<file path="src/rtl/fetch_stage.sv">
// -----------------------------------------------------------------------------
// fetch_stage
//   IF stage of the pipelined OTTER core. This block holds the PC register and
//   handles one instruction-memory request at a time. It has a one-entry hold
//   buffer for a word that arrives while ID is stalled, and it drives the IF/ID
//   pipeline register.
//
// Parameters
//   RESET_PC      first PC fetched after reset
//   NOP_INSTR     instruction word placed in IF/ID when it holds a bubble
//
// Ports
//   CLK, RST_N    clock (posedge) and asynchronous active-low reset
//   PCWrite       hazard detector: PC may advance
//   IF_ID_Write   hazard detector: IF/ID may load
//   flush         EX redirect pulse; branch_target is the new PC (low bits ignored)
//   imem_req/addr fetch request and word-aligned address, stable until ready
//   imem_ready    memory accepts the request; imem_rdata is valid this cycle
//   imem_rdata    fetched instruction
//   if_id_*       IF/ID register: pc, pc+4, instruction, valid (0 = bubble)
// -----------------------------------------------------------------------------
module fetch_stage #(
  parameter logic [31:0] RESET_PC  = 32'h0000_0000,
  parameter logic [31:0] NOP_INSTR = 32'h0000_0013
) (
  input  logic        CLK,
  input  logic        RST_N,
  input  logic        PCWrite,
  input  logic        IF_ID_Write,
  input  logic        flush,
  input  logic [31:0] branch_target,
  output logic        imem_req,
  output logic [31:0] imem_addr,
  input  logic        imem_ready,
  input  logic [31:0] imem_rdata,
  output logic [31:0] if_id_pc,
  output logic [31:0] if_id_pc4,
  output logic [31:0] if_id_instr,
  output logic        if_id_valid
);

  typedef enum logic [1:0] {
    S_REQ     = 2'd0,
    S_HOLD    = 2'd1,
    S_DISCARD = 2'd2
  } state_t;

  state_t      state_q, state_d;
  logic [31:0] pc_q, pc_d;
  logic [31:0] hold_q, hold_d;
  logic [31:0] redir_q, redir_d;
  logic [31:0] ifid_pc_q, ifid_pc_d;
  logic [31:0] ifid_pc4_q, ifid_pc4_d;
  logic [31:0] ifid_instr_q, ifid_instr_d;
  logic        ifid_valid_q, ifid_valid_d;

  logic        advance;
  logic [31:0] target;
  logic [31:0] pc_plus4;
  logic        ld;
  logic [31:0] ld_instr;

  assign advance  = PCWrite & IF_ID_Write;
  assign target   = branch_target & ~32'h0000_0003;
  assign pc_plus4 = pc_q + 32'd4;

  // State register
  always_ff @(posedge CLK or negedge RST_N) begin
    if (!RST_N) begin
      state_q      <= S_REQ;
      pc_q         <= RESET_PC;
      hold_q       <= '0;
      redir_q      <= '0;
      ifid_pc_q    <= '0;
      ifid_pc4_q   <= '0;
      ifid_instr_q <= NOP_INSTR;
      ifid_valid_q <= 1'b0;
    end else begin
      state_q      <= state_d;
      pc_q         <= pc_d;
      hold_q       <= hold_d;
      redir_q      <= redir_d;
      ifid_pc_q    <= ifid_pc_d;
      ifid_pc4_q   <= ifid_pc4_d;
      ifid_instr_q <= ifid_instr_d;
      ifid_valid_q <= ifid_valid_d;
    end
  end

  // Next-state logic
  always_comb begin
    state_d      = state_q;
    pc_d         = pc_q;
    hold_d       = hold_q;
    redir_d      = redir_q;
    ifid_pc_d    = ifid_pc_q;
    ifid_pc4_d   = ifid_pc4_q;
    ifid_instr_d = ifid_instr_q;
    ifid_valid_d = ifid_valid_q;
    ld           = 1'b0;
    ld_instr     = imem_rdata;

    unique case (state_q)
      S_REQ: begin
        if (imem_ready) begin
          if (flush) begin
            pc_d = target;
          end else if (advance) begin
            ld   = 1'b1;
            pc_d = pc_plus4;
          end else begin
            hold_d  = imem_rdata;
            state_d = S_HOLD;
          end
        end else if (flush) begin
          // Address must stay stable until the pending transfer completes.
          redir_d = target;
          state_d = S_DISCARD;
        end
      end
      S_HOLD: begin
        if (flush) begin
          pc_d    = target;
          state_d = S_REQ;
        end else if (advance) begin
          ld       = 1'b1;
          ld_instr = hold_q;
          pc_d     = pc_plus4;
          state_d  = S_REQ;
        end
      end
      S_DISCARD: begin
        if (flush) redir_d = target;
        if (imem_ready) begin
          pc_d    = flush ? target : redir_q;
          state_d = S_REQ;
        end
      end
      default: state_d = S_REQ;
    endcase

    // Flush always bubbles IF/ID; an advance with nothing to load also bubbles.
    // Bubbles keep the old pc fields.
    if (flush || (advance && !ld)) begin
      ifid_valid_d = 1'b0;
      ifid_instr_d = NOP_INSTR;
    end else if (ld) begin
      ifid_pc_d    = pc_q;
      ifid_pc4_d   = pc_plus4;
      ifid_instr_d = ld_instr;
      ifid_valid_d = 1'b1;
    end
  end

  // Outputs
  always_comb begin
    imem_req    = RST_N && (state_q != S_HOLD);
    imem_addr   = pc_q;
    if_id_pc    = ifid_pc_q;
    if_id_pc4   = ifid_pc4_q;
    if_id_instr = ifid_instr_q;
    if_id_valid = ifid_valid_q;
  end

endmodule
</file>
<file path="config.mk">
export PLATFORM = asap7
export DESIGN_NAME = fetch_stage
export DESIGN_NICKNAME = d
export VERILOG_FILES = /design/src/rtl/fetch_stage.sv
export SDC_FILE = /design/constraint.sdc
export NUM_CORES = 1
export LEC_CHECK = 0
export ABC_CLOCK_PERIOD_IN_PS = 800
export CORE_AREA = 1.5 1.5 18.2 21.7
export CORNER = WC
export DETAILED_ROUTE_END_ITERATION = 8
export DIE_AREA = 0 0 19.7 23.2
export DONT_BUFFER_PORTS = 1
export GPL_TIMING_DRIVEN = 0
export HOLD_SLACK_MARGIN = 3.0
export PLACE_DENSITY = 0.59
export SLEW_MARGIN = 25
export SYNTH_ARGS = -nofsm -noshare
export SYNTH_HDL_FRONTEND = slang
export SYNTH_SLANG_ARGS = --single-unit
export TNS_END_PERCENT = 10
</file>
<file path="constraint.sdc">
# times in ps, capacitances in fF
create_clock -name CLK -period 800 [get_ports CLK]
set_input_delay 40 -clock CLK [delete_from_list [all_inputs] [get_ports CLK]]
set_output_delay 40 -clock CLK [all_outputs]
set_load 3 [all_outputs]
</file>
-- Yosys cells after proc, flatten, opt, wreduce, memory -nomap -nowiden
Cells that the tools add are included.
- bits in registers: 195
- output and inout bits: 130
- $add $sub $neg: 1
- equal/unequal tests: 10
- bitwise logic cells: 3
- reduce and logical (&&, ||, !) cells: 13
- multiplexer cells: 27
- operators by type and width (cell ; number):
    $mux W32 ; 11
    $pmux W32 S3 ; 1
    $pmux W32 S2 ; 1
    $add A32 B3 Y32 const B ; 1
    $mux W2 ; 7
    $ne A3 B3 Y1 const B ; 4
    $ne A2 B2 Y1 const B ; 3
    $pmux W2 S3 ; 1
    $reduce_and A3 Y1 ; 2
    $mux W1 ; 5
    $reduce_and A5 Y1 ; 1
    $reduce_and A2 Y1 ; 2
    $reduce_bool A2 Y1 ; 2
    $reduce_bool A3 Y1 ; 1
    $eq A2 B1 Y1 const B ; 1
    $eq A2 B2 Y1 const B ; 1
    $logic_and A1 B1 Y1 ; 2
    $logic_not A2 Y1 ; 1
    $ne A2 B1 Y1 const B ; 1
    $not A1 Y1 ; 2
    $pmux W1 S2 ; 1
    $and A1 B1 Y1 ; 1
    $logic_not A1 Y1 ; 1
    $logic_or A1 B1 Y1 ; 1

-- Logic depth before layout (Yosys ltp)
Gate-level depths: netlist (run 1).
- word-level depth: 10
- gate-level depth with buffers: 8
- gate-level depth less buffers: 5

-- Worst setup path before layout (run 1)
OpenSTA, ideal clock, no wires.
- path kind: register to register
- start point: register pc_q[6], in the netlist imem_addr[6]
- end point: register pc_q[20], in the netlist imem_addr[20]
- data arrival time: 476.9 ps
- data required time: 765.2 ps
- stages on the path, launching flop included: 8
- buffers on the path: 2
- path slack: 288.2 ps
- path through: DFFASRHQNx1 OR5x1 BUFx6f OR4x1 BUFx6f OR4x2 OAI22x1 AO22x2
- longest elaborated chain between the ends: 5
- ends and longest elaborated chain (item ; RTL line ; text):
    from (decl) ; 49 ; logic [31:0] pc_q, pc_d;
    from (signal assigned) ; 80 ; pc_q <= pc_d;
    $add A32 B3 Y32 (*) ; 65 ; assign pc_plus4 = pc_q + 32'd4;
    $mux W32 (*) ; 108, 125 ;
    $mux W32 (*) ; 106 ; if (flush) begin
    $mux W32 ; 105 ; if (imem_ready) begin
    $pmux W32 S3 (*) ; 103 ; unique case (state_q)
Mark *: on every way between the ends. The rest lies on a longest branch, timed or not. The select of a mux whose other input is x is not followed.
A chain may end at the register's enable or synchronous reset.

-- Final worst setup path (run 1)
- start point: register pc_q[6], in the netlist imem_addr[6]
- end point: register pc_q[21], in the netlist imem_addr[21]
Same word-level chain as after synthesis.

==> reports/metrics.yaml, run 1 <==
power_frac_clock: 0.233
grt_max_degree: 194
worst-slew-pin-transition_ps: 152
yosysSeqAreaShare: 0.495
sw_frac_of_total: 0.361
antennaDiodeCount: 0
ys.flop_type: "DFFASRHQNx1"
initial_core_util: 0.443
synthTopCellsByCount: "DFFASRHQNx1, INVx1, AO21x1, BUFx2"
avgRoutedWirePerCell_um: 2.47
p_sw_mw: 0.265
synthCells: 1052
crit_top_cell: "BUFx6f"
die_y_um: 23.2
via_per_inst: 6.91
path_cells: "OR5x1 > BUFx6f > OR4x1 > BUFx6f > OR3x1 > XNOR2x1 > OA211x2 > BUFx6f"
relSlewSlack: 0.523
finalWeightedCongestion: 0.551
r2r_end: "imem_addr[21]"
seq_power_share: 0.403
drv_slew: 0
numCtsBuffers: 17
yosysTopAreaCellShare: 0.495
setup_tns_ps: 0
skew_ps: 8.92
syn_area_per_cell_um2: 0.140
min_period_over_period: 0.696
numPortBuffers: 0
fin_util: 0.554
grtUsageTotal: 0.107
outcome: "finished, final reports clean"
p_leak_nw: 1720
nFillCells: 1834
clk_latency_ps: 131
fmax_mhz: 1800
core_um2: 333
intPower_mw: 0.468
tritoncts: "done"
ys_top_cells_by_area: "DFFASRHQNx1, AO21x1, OA21x2"
setup.worst_path.start_class: "flop"
vdd_ir_drop_max_mv: 2.09
required_ps: 897
cts.sinks: 193
areaGrowthSynthToFinish_pct: 25.0
via_count: 11600
io_pins: 200
globalRouteOverflowTotal: 0
slowest_delay_ps: 122
die_area_um2: 457
die_w_um: 19.7
crit_buf_inv: 3
clock_tree.buffer_depth: 2
finalWirelength_mm: 4.14
ys_seq_elements: 193
reg2reg_from: "imem_addr[6]"
critical_path.max_fanout: 10
grt_first_pass_wirelength_mm: 6.04
min_path_cells: 4
setup_viol_count_final: 0
synth_largest_area_cell: "DFFASRHQNx1"
synth.most_common_cell: "DFFASRHQNx1"
arrival_ps: 654
ys.warnings.count: 1
ys_types: 42
rrSetupSlack_ps: 243
drtAntennaViolNets: 0
rr_worst_depth: 8
crit_type: "reg2reg"
drc_errors: 0
min_from: "branch_target[6]"
htree_levels: 4
dp_hpwl_mm: 2.93
hp-class: "in2reg"
num_rows: 74
critPathSlowestCell: "DFFASRHQNx1"
nNetsFinal: 1583
p_per_area_nw_per_um2: 3980
rsz0062_at_grt: "false"
endpoint_kind: "flop"
async_flop_share: 1.00
final-seq-area_um2: 73.2
layout_min_cycle_time_ps: 557
maxCapViolations: 0
drt-initial-drc-count: 277
drive_gt1_frac: 0.376
multiInputGateArea_um2: 59.5
root_buffer: "BUFx4"
min_to: "redir_q[6]"
synth_area_um2: 148
finalHoldViolations: 0
cp_top_family: "simple AND/OR/NAND/NOR gates"
power_frac_comb: 0.364
grt_pass1_vias: 10300
clkTransAtPathRegs_ps: 28
first_pass_iters: 4
[layout by cell type (no fill, tap or decap), types with 21 or more instances in the layout]
cell,netlist,final
OR3x1,30,30
NAND2x1,86,86
DFFASRHQNx1,193,193
OR2x2,38,38
AO21x1,129,129
TIEHIx1,1,193
OA21x2,86,86
AO32x1,32,32
INVx1,139,139
BUFx2,102,349
NOR2x1,57,57
AND2x2,21,21
[metal layers]
layer,GRT usage,wire [µm]
M7,0,0
M6,0,0
M5,0.0202,114
M4,0.0421,502
M3,0.212,1960
M2,0.251,1570
[sequential cells by signal, summed over array words and instances, names as in the netlist]
register	flops
if_id_pc	32
state_q	2
if_id_valid	1
imem_addr	32
hold_q	32
if_id_instr	32
redir_q	32
if_id_pc4	30
[tightest hold or removal path, cell delays in order]
cell    delay [ps]
BUFx2           24
AO21x1          31
BUFx2           33
OA21x2          37
[worst max-delay path by stage]
stage | startpoint | endpoint | slack, ps | cells past startpoint
after floorplan | imem_addr[6] | imem_addr[20] | 288 | 7
after global placement | imem_addr[2] | imem_addr[21] | 251 | 8
after detailed placement | imem_addr[2] | imem_addr[21] | 252 | 8
after CTS | imem_addr[6] | imem_addr[21] | 245 | 8
after global routing | imem_addr[6] | imem_addr[21] | 232 | 8
final | imem_addr[6] | imem_addr[21] | 243 | 8
[layout make-up]
class / count / share of cell area
sequential: 193 / 0.396
multi-input combinational: 605 / 0.322
timing repair buffer: 250 / 0.105
buffer: 113 / 0.0481
tie: 193 / 0.0457
inverter: 140 / 0.0332
tap: 148 / 0.0234
clock buffer: 21 / 0.0216
clock inverter: 10 / 0.00513
[repair_timing]
item | 4_1_cts | 5_1_grt
setup buffers | 0 | 0
hold endpoints to repair | 317 | 111
hold buffers | 241 | 7
endpoints found under the setup margin | 0 | 0
[stage by stage]
stage	instance area, µm²	instances	power [mW]	worst slack, ps	hold WS [ps]
floorplan	156	1244	0.499	288	-2.84
global placement	160	1392	0.531	251	16.7
detailed placement	160	1392	0.534	252	16.4
CTS	183	1664	0.737	245	3.02
global route	185	1673	0.760	232	3.63
finish	185	1673	0.735	243	9.67
[kinds of logic after synthesis]
group	count (synthesis)	synth area share
other	1	0.000296
AO/OA/AOI/OAI	314	0.220
buffers and inverters	253	0.102
AND/OR/NAND/NOR	281	0.172
XOR/XNOR	10	0.0112
flip-flops	193	0.495
[power groups by stage]
stage               clock network, mW  registers (mW)  logic (mW)
finish                          0.171           0.296       0.268
floorplan                           0           0.296       0.203
global placement                    0           0.300       0.231
detailed placement                  0           0.301       0.233
CTS                             0.173           0.297       0.267
global route                    0.180           0.300       0.281
(Power assumes the default switching activity.)
==> run 2, diff against run 1 <==
--- a/config.mk
+++ b/config.mk
@@ -5,7 +5,7 @@
 export SDC_FILE = /design/constraint.sdc
 export NUM_CORES = 1
 export LEC_CHECK = 0
-export ABC_CLOCK_PERIOD_IN_PS = 800
+export ABC_CLOCK_PERIOD_IN_PS = 530
 export CORE_AREA = 1.5 1.5 18.2 21.7
 export CORNER = WC
 export DETAILED_ROUTE_END_ITERATION = 8
==> constraint.sdc (replaced) <==
# times in ps, capacitances in fF
create_clock -name CLK -period 530 [get_ports CLK]
set_input_delay 26.5 -clock CLK [delete_from_list [all_inputs] [get_ports CLK]]
set_output_delay 26.5 -clock CLK [all_outputs]
set_load 3 [all_outputs]
==> run 2 against run 1 <==
Net effect: utilization grew 1.0 points; count of clock-buffer cells in the layout did not move; critical path depth stayed put; flip-flop and latch count unchanged; highest routed layer unchanged.
==> reports/metrics.yaml, run 2 (synthesis results as in run 1) <==
seq_power_share: 0.397
min_period_over_period: 0.987
via_count: 11800
power_frac_comb: 0.371
power.total_mw: 1.12
fin_util: 0.564
clk_latency_ps: 130
io_pins: 200
crit_type: "reg2reg"
initial_core_util: 0.443
clock_tree.buffer_depth: 2
globalRouteOverflowTotal: 0
hp-class: "in2reg"
nNetsFinal: 1631
clkTransAtPathRegs_ps: 29
drive_gt1_frac: 0.396
grt_first_pass_wirelength_mm: 6.12
root_buffer: "BUFx4"
setup_viol_count_final: 0
whs_ps: 9.48
final_cell_mix: "BUFx2, DFFASRHQNx1, TIEHIx1"
grtUsageTotal: 0.108
layout_min_cycle_time_ps: 523
p_sw_mw: 0.403
crit_start: "imem_addr[5]"
drtAntennaViolNets: 0
finalWeightedCongestion: 0.551
maxCapViolations: 0
setup_tns_ps: 0
intPower_mw: 0.712
p_per_area_nw_per_um2: 5940
finalWirelength_mm: 4.15
areaGrowthSynthToFinish_pct: 27.3
numPortBuffers: 0
arrival_ps: 620
core_um2: 333
grt_pass1_vias: 10600
die_w_um: 19.7
avgRoutedWirePerCell_um: 2.41
required_ps: 627
cts.sinks: 193
via_per_inst: 6.86
numCtsBuffers: 17
finalHoldViolations: 0
p_leak_nw: 1770
drc_errors: 0
final_common_cell: "BUFx2"
dpl.cell_count: 1392
min_from: "branch_target[18]"
endpoint_kind: "flop"
setup.worst_path.start_class: "flop"
antennaDiodeCount: 0
final_cells: 1721
drt-initial-drc-count: 282
fmax_mhz: 1910
rsz0062_at_grt: "true"
reg2reg_from: "imem_addr[5]"
vdd_ir_drop_max_mv: 3.15
power_frac_clock: 0.231
die_y_um: 23.2
worst-slew-pin-transition_ps: 157
die_area_um2: 457
drv_slew: 0
relSlewSlack: 0.510
num_rows: 74
tritoncts: "done"
outcome: "finished, final reports clean"
dp_hpwl_mm: 2.93
htree_levels: 4
critical_path.max_fanout: 10
grt_max_degree: 183
sw_frac_of_total: 0.361
skew_ps: 8.80
first_pass_iters: 4
[run 2: cell types whose count changed in the layout (fill, tap and decap cells not counted)]
cell,before,now
AO21x1,129,128
BUFx12,0,1
BUFx3,2,3
BUFx2,349,397
BUFx8,4,3
AO21x2,1,2
INVx2,1,2
INVx1,139,138
BUFx16f,1,0
[run 2: what timing repair did]
action	in CTS	in global routing
pin swaps	0	2
endpoints found under the hold margin	319	62
endpoints found under the setup margin	10	28
setup buffers	4	11
hold buffers	272	9
[run 2: path summary, 6_finish.rpt]
kind                                      end  slack [ps]  depth (start not counted)
worst max-delay path            imem_addr[21]           7                          8
worst min-delay path              redir_q[18]           9                          5
worst min register to register  if_id_pc4[30]          84                          1
min in group asynchronous          hold_q[22]          17                          6
worst max register to register  imem_addr[21]           7                          8
max in group asynchronous         redir_q[27]         340                          7
[run 2: through the flow]
| stage | worst slack (ps) | area (µm²) |
|---|---|---|
| 6_report | 7.04 | 188 |
| 3_5_place_dp | -17.6 | 160 |
| 3_3_place_gp | -19.1 | 160 |
| 4_1_cts | -8.88 | 186 |
| 5_1_grt | -4.43 | 188 |
| 2_1_floorplan | 18.2 | 156 |
[run 2: per-layer routing]
| metal | track usage | vias to the layer above | wire (µm) |
|---|---|---|---|
| M2 | 0.252 | 6615 | 1570 |
| M7 | 0 | - | 0 |
| M6 | 0 | 0 | 0 |
| M4 | 0.0418 | 121 | 503 |
| M1 | - | 4279 | - |
| M5 | 0.0197 | 0 | 111 |
| M3 | 0.216 | 793 | 1970 |
[run 2: power by group through the flow]
stage	Combinational, mW	Clock, mW	Sequential [mW]
2_1_floorplan	0.306	0	0.447
3_3_place_gp	0.348	0	0.453
3_5_place_dp	0.351	0	0.454
4_1_cts	0.409	0.262	0.445
5_1_grt	0.436	0.271	0.448
6_report	0.415	0.258	0.444
[run 2: final cells by class]
type | instances | area (µm²)
Clock buffer | 21 | 3.99
Tie cell | 193 | 8.44
Fill cell | 1827 | 145
Timing Repair Buffer | 298 | 22.6
Sequential cell | 193 | 73.2
Clock inverter | 10 | 0.948
Inverter | 140 | 6.15
Buffer | 113 | 8.91
Tap cell | 148 | 4.32
Multi-Input combinational cell | 605 | 59.5
[run 2: worst max-delay path: stages (launching register included)]
cell	delay (ps)
DFFASRHQNx1	96
OR5x1	91
BUFx6f	42
OR4x1	67
BUFx6f	40
OR3x1	52
XNOR2x1	27
OA211x2	49
BUFx6f	24
==> run 3, diff against run 2 <==
--- a/config.mk
+++ b/config.mk
@@ -6,6 +6,7 @@
 export NUM_CORES = 1
 export LEC_CHECK = 0
 export ABC_CLOCK_PERIOD_IN_PS = 530
+export CAP_MARGIN = 20
 export CORE_AREA = 1.5 1.5 18.2 21.7
 export CORNER = WC
 export DETAILED_ROUTE_END_ITERATION = 8
@@ -13,6 +14,7 @@
 export DONT_BUFFER_PORTS = 1
 export GPL_TIMING_DRIVEN = 0
 export HOLD_SLACK_MARGIN = 3.0
+export MAX_ROUTING_LAYER = M5
 export PLACE_DENSITY = 0.59
 export SLEW_MARGIN = 25
 export SYNTH_ARGS = -nofsm -noshare
==> run 3 against run 2 <==
Net effect: sequential share of layout area barely moved; cell count fell by 0.29%; register-to-register slack got worse by 7 ps; global-route usage rose by 3.3 points; combinational power barely moved; worst setup slack got worse by 6.7 ps; power barely moved; routed wire length rose by 0.31%; first-iteration DRC count rose by 12%; cell area barely moved; fmax fell by 1.3%; count of clock-buffer cells in the layout did not move; highest routed layer unchanged.
==> reports/metrics.yaml, run 3 (synthesis results as in run 1) <==
drive_gt1_frac: 0.394
min_period_over_period: 0.999
vdd_ir_drop_max_mv: 3.16
grt_max_degree: 184
power_frac_comb: 0.372
finalWirelength_mm: 4.16
drt-initial-drc-count: 317
layout_min_cycle_time_ps: 530
setup_viol_count_final: 0
p_per_area_nw_per_um2: 5940
maxCapViolations: 0
multiInputGateArea_um2: 59.5
avgRoutedWirePerCell_um: 2.42
num_rows: 74
clkTransAtPathRegs_ps: 29
finalHoldViolations: 0
initial_core_util: 0.443
htree_levels: 4
setup.worst_path.start_class: "flop"
slowest_delay_ps: 116
final-seq-area_um2: 73.2
die_y_um: 23.2
clk_latency_ps: 131
nFillCells: 1821
skew_ps: 8.88
first_pass_iters: 4
die_w_um: 19.7
io_pins: 200
power_frac_clock: 0.231
critical_path.max_fanout: 10
arrival_ps: 650
final_area_um2: 188
p_leak_nw: 1770
die_area_um2: 457
grt_pass1_vias: 10500
cts.sinks: 193
areaGrowthSynthToFinish_pct: 27.3
root_buffer: "BUFx4"
drc_errors: 0
worst-slew-pin-transition_ps: 152
numPortBuffers: 0
outcome: "finished, final reports clean"
crit_type: "reg2reg"
sw_frac_of_total: 0.360
cp_top_family: "simple AND/OR/NAND/NOR gates"
crit_buf_inv: 2
final_cell_mix: "BUFx2, DFFASRHQNx1, TIEHIx1"
dp_hpwl_mm: 2.93
crit_top_cell: "BUFx6f"
seq_power_share: 0.397
tritoncts: "done"
p_sw_mw: 0.403
placed_area_um2: 160
drv_slew: 0
final_common_cell: "BUFx2"
setup_tns_ps: 0
required_ps: 650
drtAntennaViolNets: 0
endpoint_kind: "flop"
intPower_mw: 0.713
clock_tree.buffer_depth: 2
critPathSlowestCell: "DFFASRHQNx1"
final_cells: 1716
grt_first_pass_wirelength_mm: 6.13
hp-class: "in2reg"
nNetsFinal: 1626
via_count: 11700
fmax_mhz: 1890
power.total_mw: 1.12
dpl.cell_count: 1392
globalRouteOverflowTotal: 0
path_cells: "OR4x2 > OR4x1 > BUFx6f > OR2x2 > OR5x1 > OA211x2 > BUFx6f"
finalWeightedCongestion: 0.598
relSlewSlack: 0.526
numCtsBuffers: 17
core_um2: 333
grtUsageTotal: 0.141
antennaDiodeCount: 0
rsz0062_at_grt: "true"
via_per_inst: 6.84
## run 3: cell count changes in the layout (fill, tap and decap cells not counted), sizes merged
cell  change
BUF       -5
## run 3: final timing paths
kind | from | endpoint | slack, ps | depth (start not counted)
min in group asynchronous | RST_N | hold_q[23] | 16 | 6
worst min-delay path | branch_target[18] | redir_q[18] | 9 | 5
max in group asynchronous | RST_N | redir_q[27] | 291 | 8
worst min register to register | if_id_pc4[30] | if_id_pc4[30] | 84 | 1
worst max register to register | imem_addr[7] | if_id_pc4[31] | 0.3 | 7
worst max-delay path | imem_addr[7] | if_id_pc4[31] | 0.3 | 7
## run 3: area by class of cell
| type | instances | area share |
|---|---|---|
| Inverter | 140 | 0.0327 |
| Clock buffer | 21 | 0.0212 |
| Timing Repair Buffer | 293 | 0.120 |
| Multi-Input combinational cell | 605 | 0.317 |
| Tap cell | 148 | 0.0229 |
| Clock inverter | 10 | 0.00504 |
| Sequential cell | 193 | 0.389 |
| Tie cell | 193 | 0.0449 |
| Buffer | 113 | 0.0473 |
## run 3: repair_timing
action,in CTS,in global routing
gates cloned,0,0
setup buffers,4,7
pin swaps,0,3
setup endpoints to repair,10,28
hold buffers,273,6
endpoints found under the hold margin,319,77
## run 3: routing by layer
metal	track usage	wire length, µm	vias up
M1	-	-	4268
M7	-	0	-
M5	0.0214	126	0
M6	-	0	0
M2	0.253	1610	6562
M3	0.215	1950	774
M4	0.0412	468	128
## run 3: stage by stage
step | setup slack, ps | hold slack, ps | utilization
3_3_place_gp | -19.2 | 3.23 | 0.481
4_1_cts | -8.95 | 3.36 | 0.557
5_1_grt | -6.19 | 3.11 | 0.564
3_5_place_dp | -17.7 | 2.98 | 0.481
2_1_floorplan | 18.2 | -16.3 | -
6_report | 0.313 | 8.91 | 0.564
## run 3: tightest hold or removal path: cells and delay by family
| kind | cells | cell delay (ps) |
|---|---|---|
| buffers and inverters | 4 | 104 |
| AO/OA/AOI/OAI | 1 | 34 |
## run 3: power groups by stage
stage	sequential [mW]	combinational, mW	clock [mW]
4_1_cts	0.445	0.409	0.262
2_1_floorplan	0.447	0.306	0
5_1_grt	0.448	0.436	0.271
3_3_place_gp	0.453	0.348	0
6_report	0.444	0.415	0.258
3_5_place_dp	0.454	0.351	0
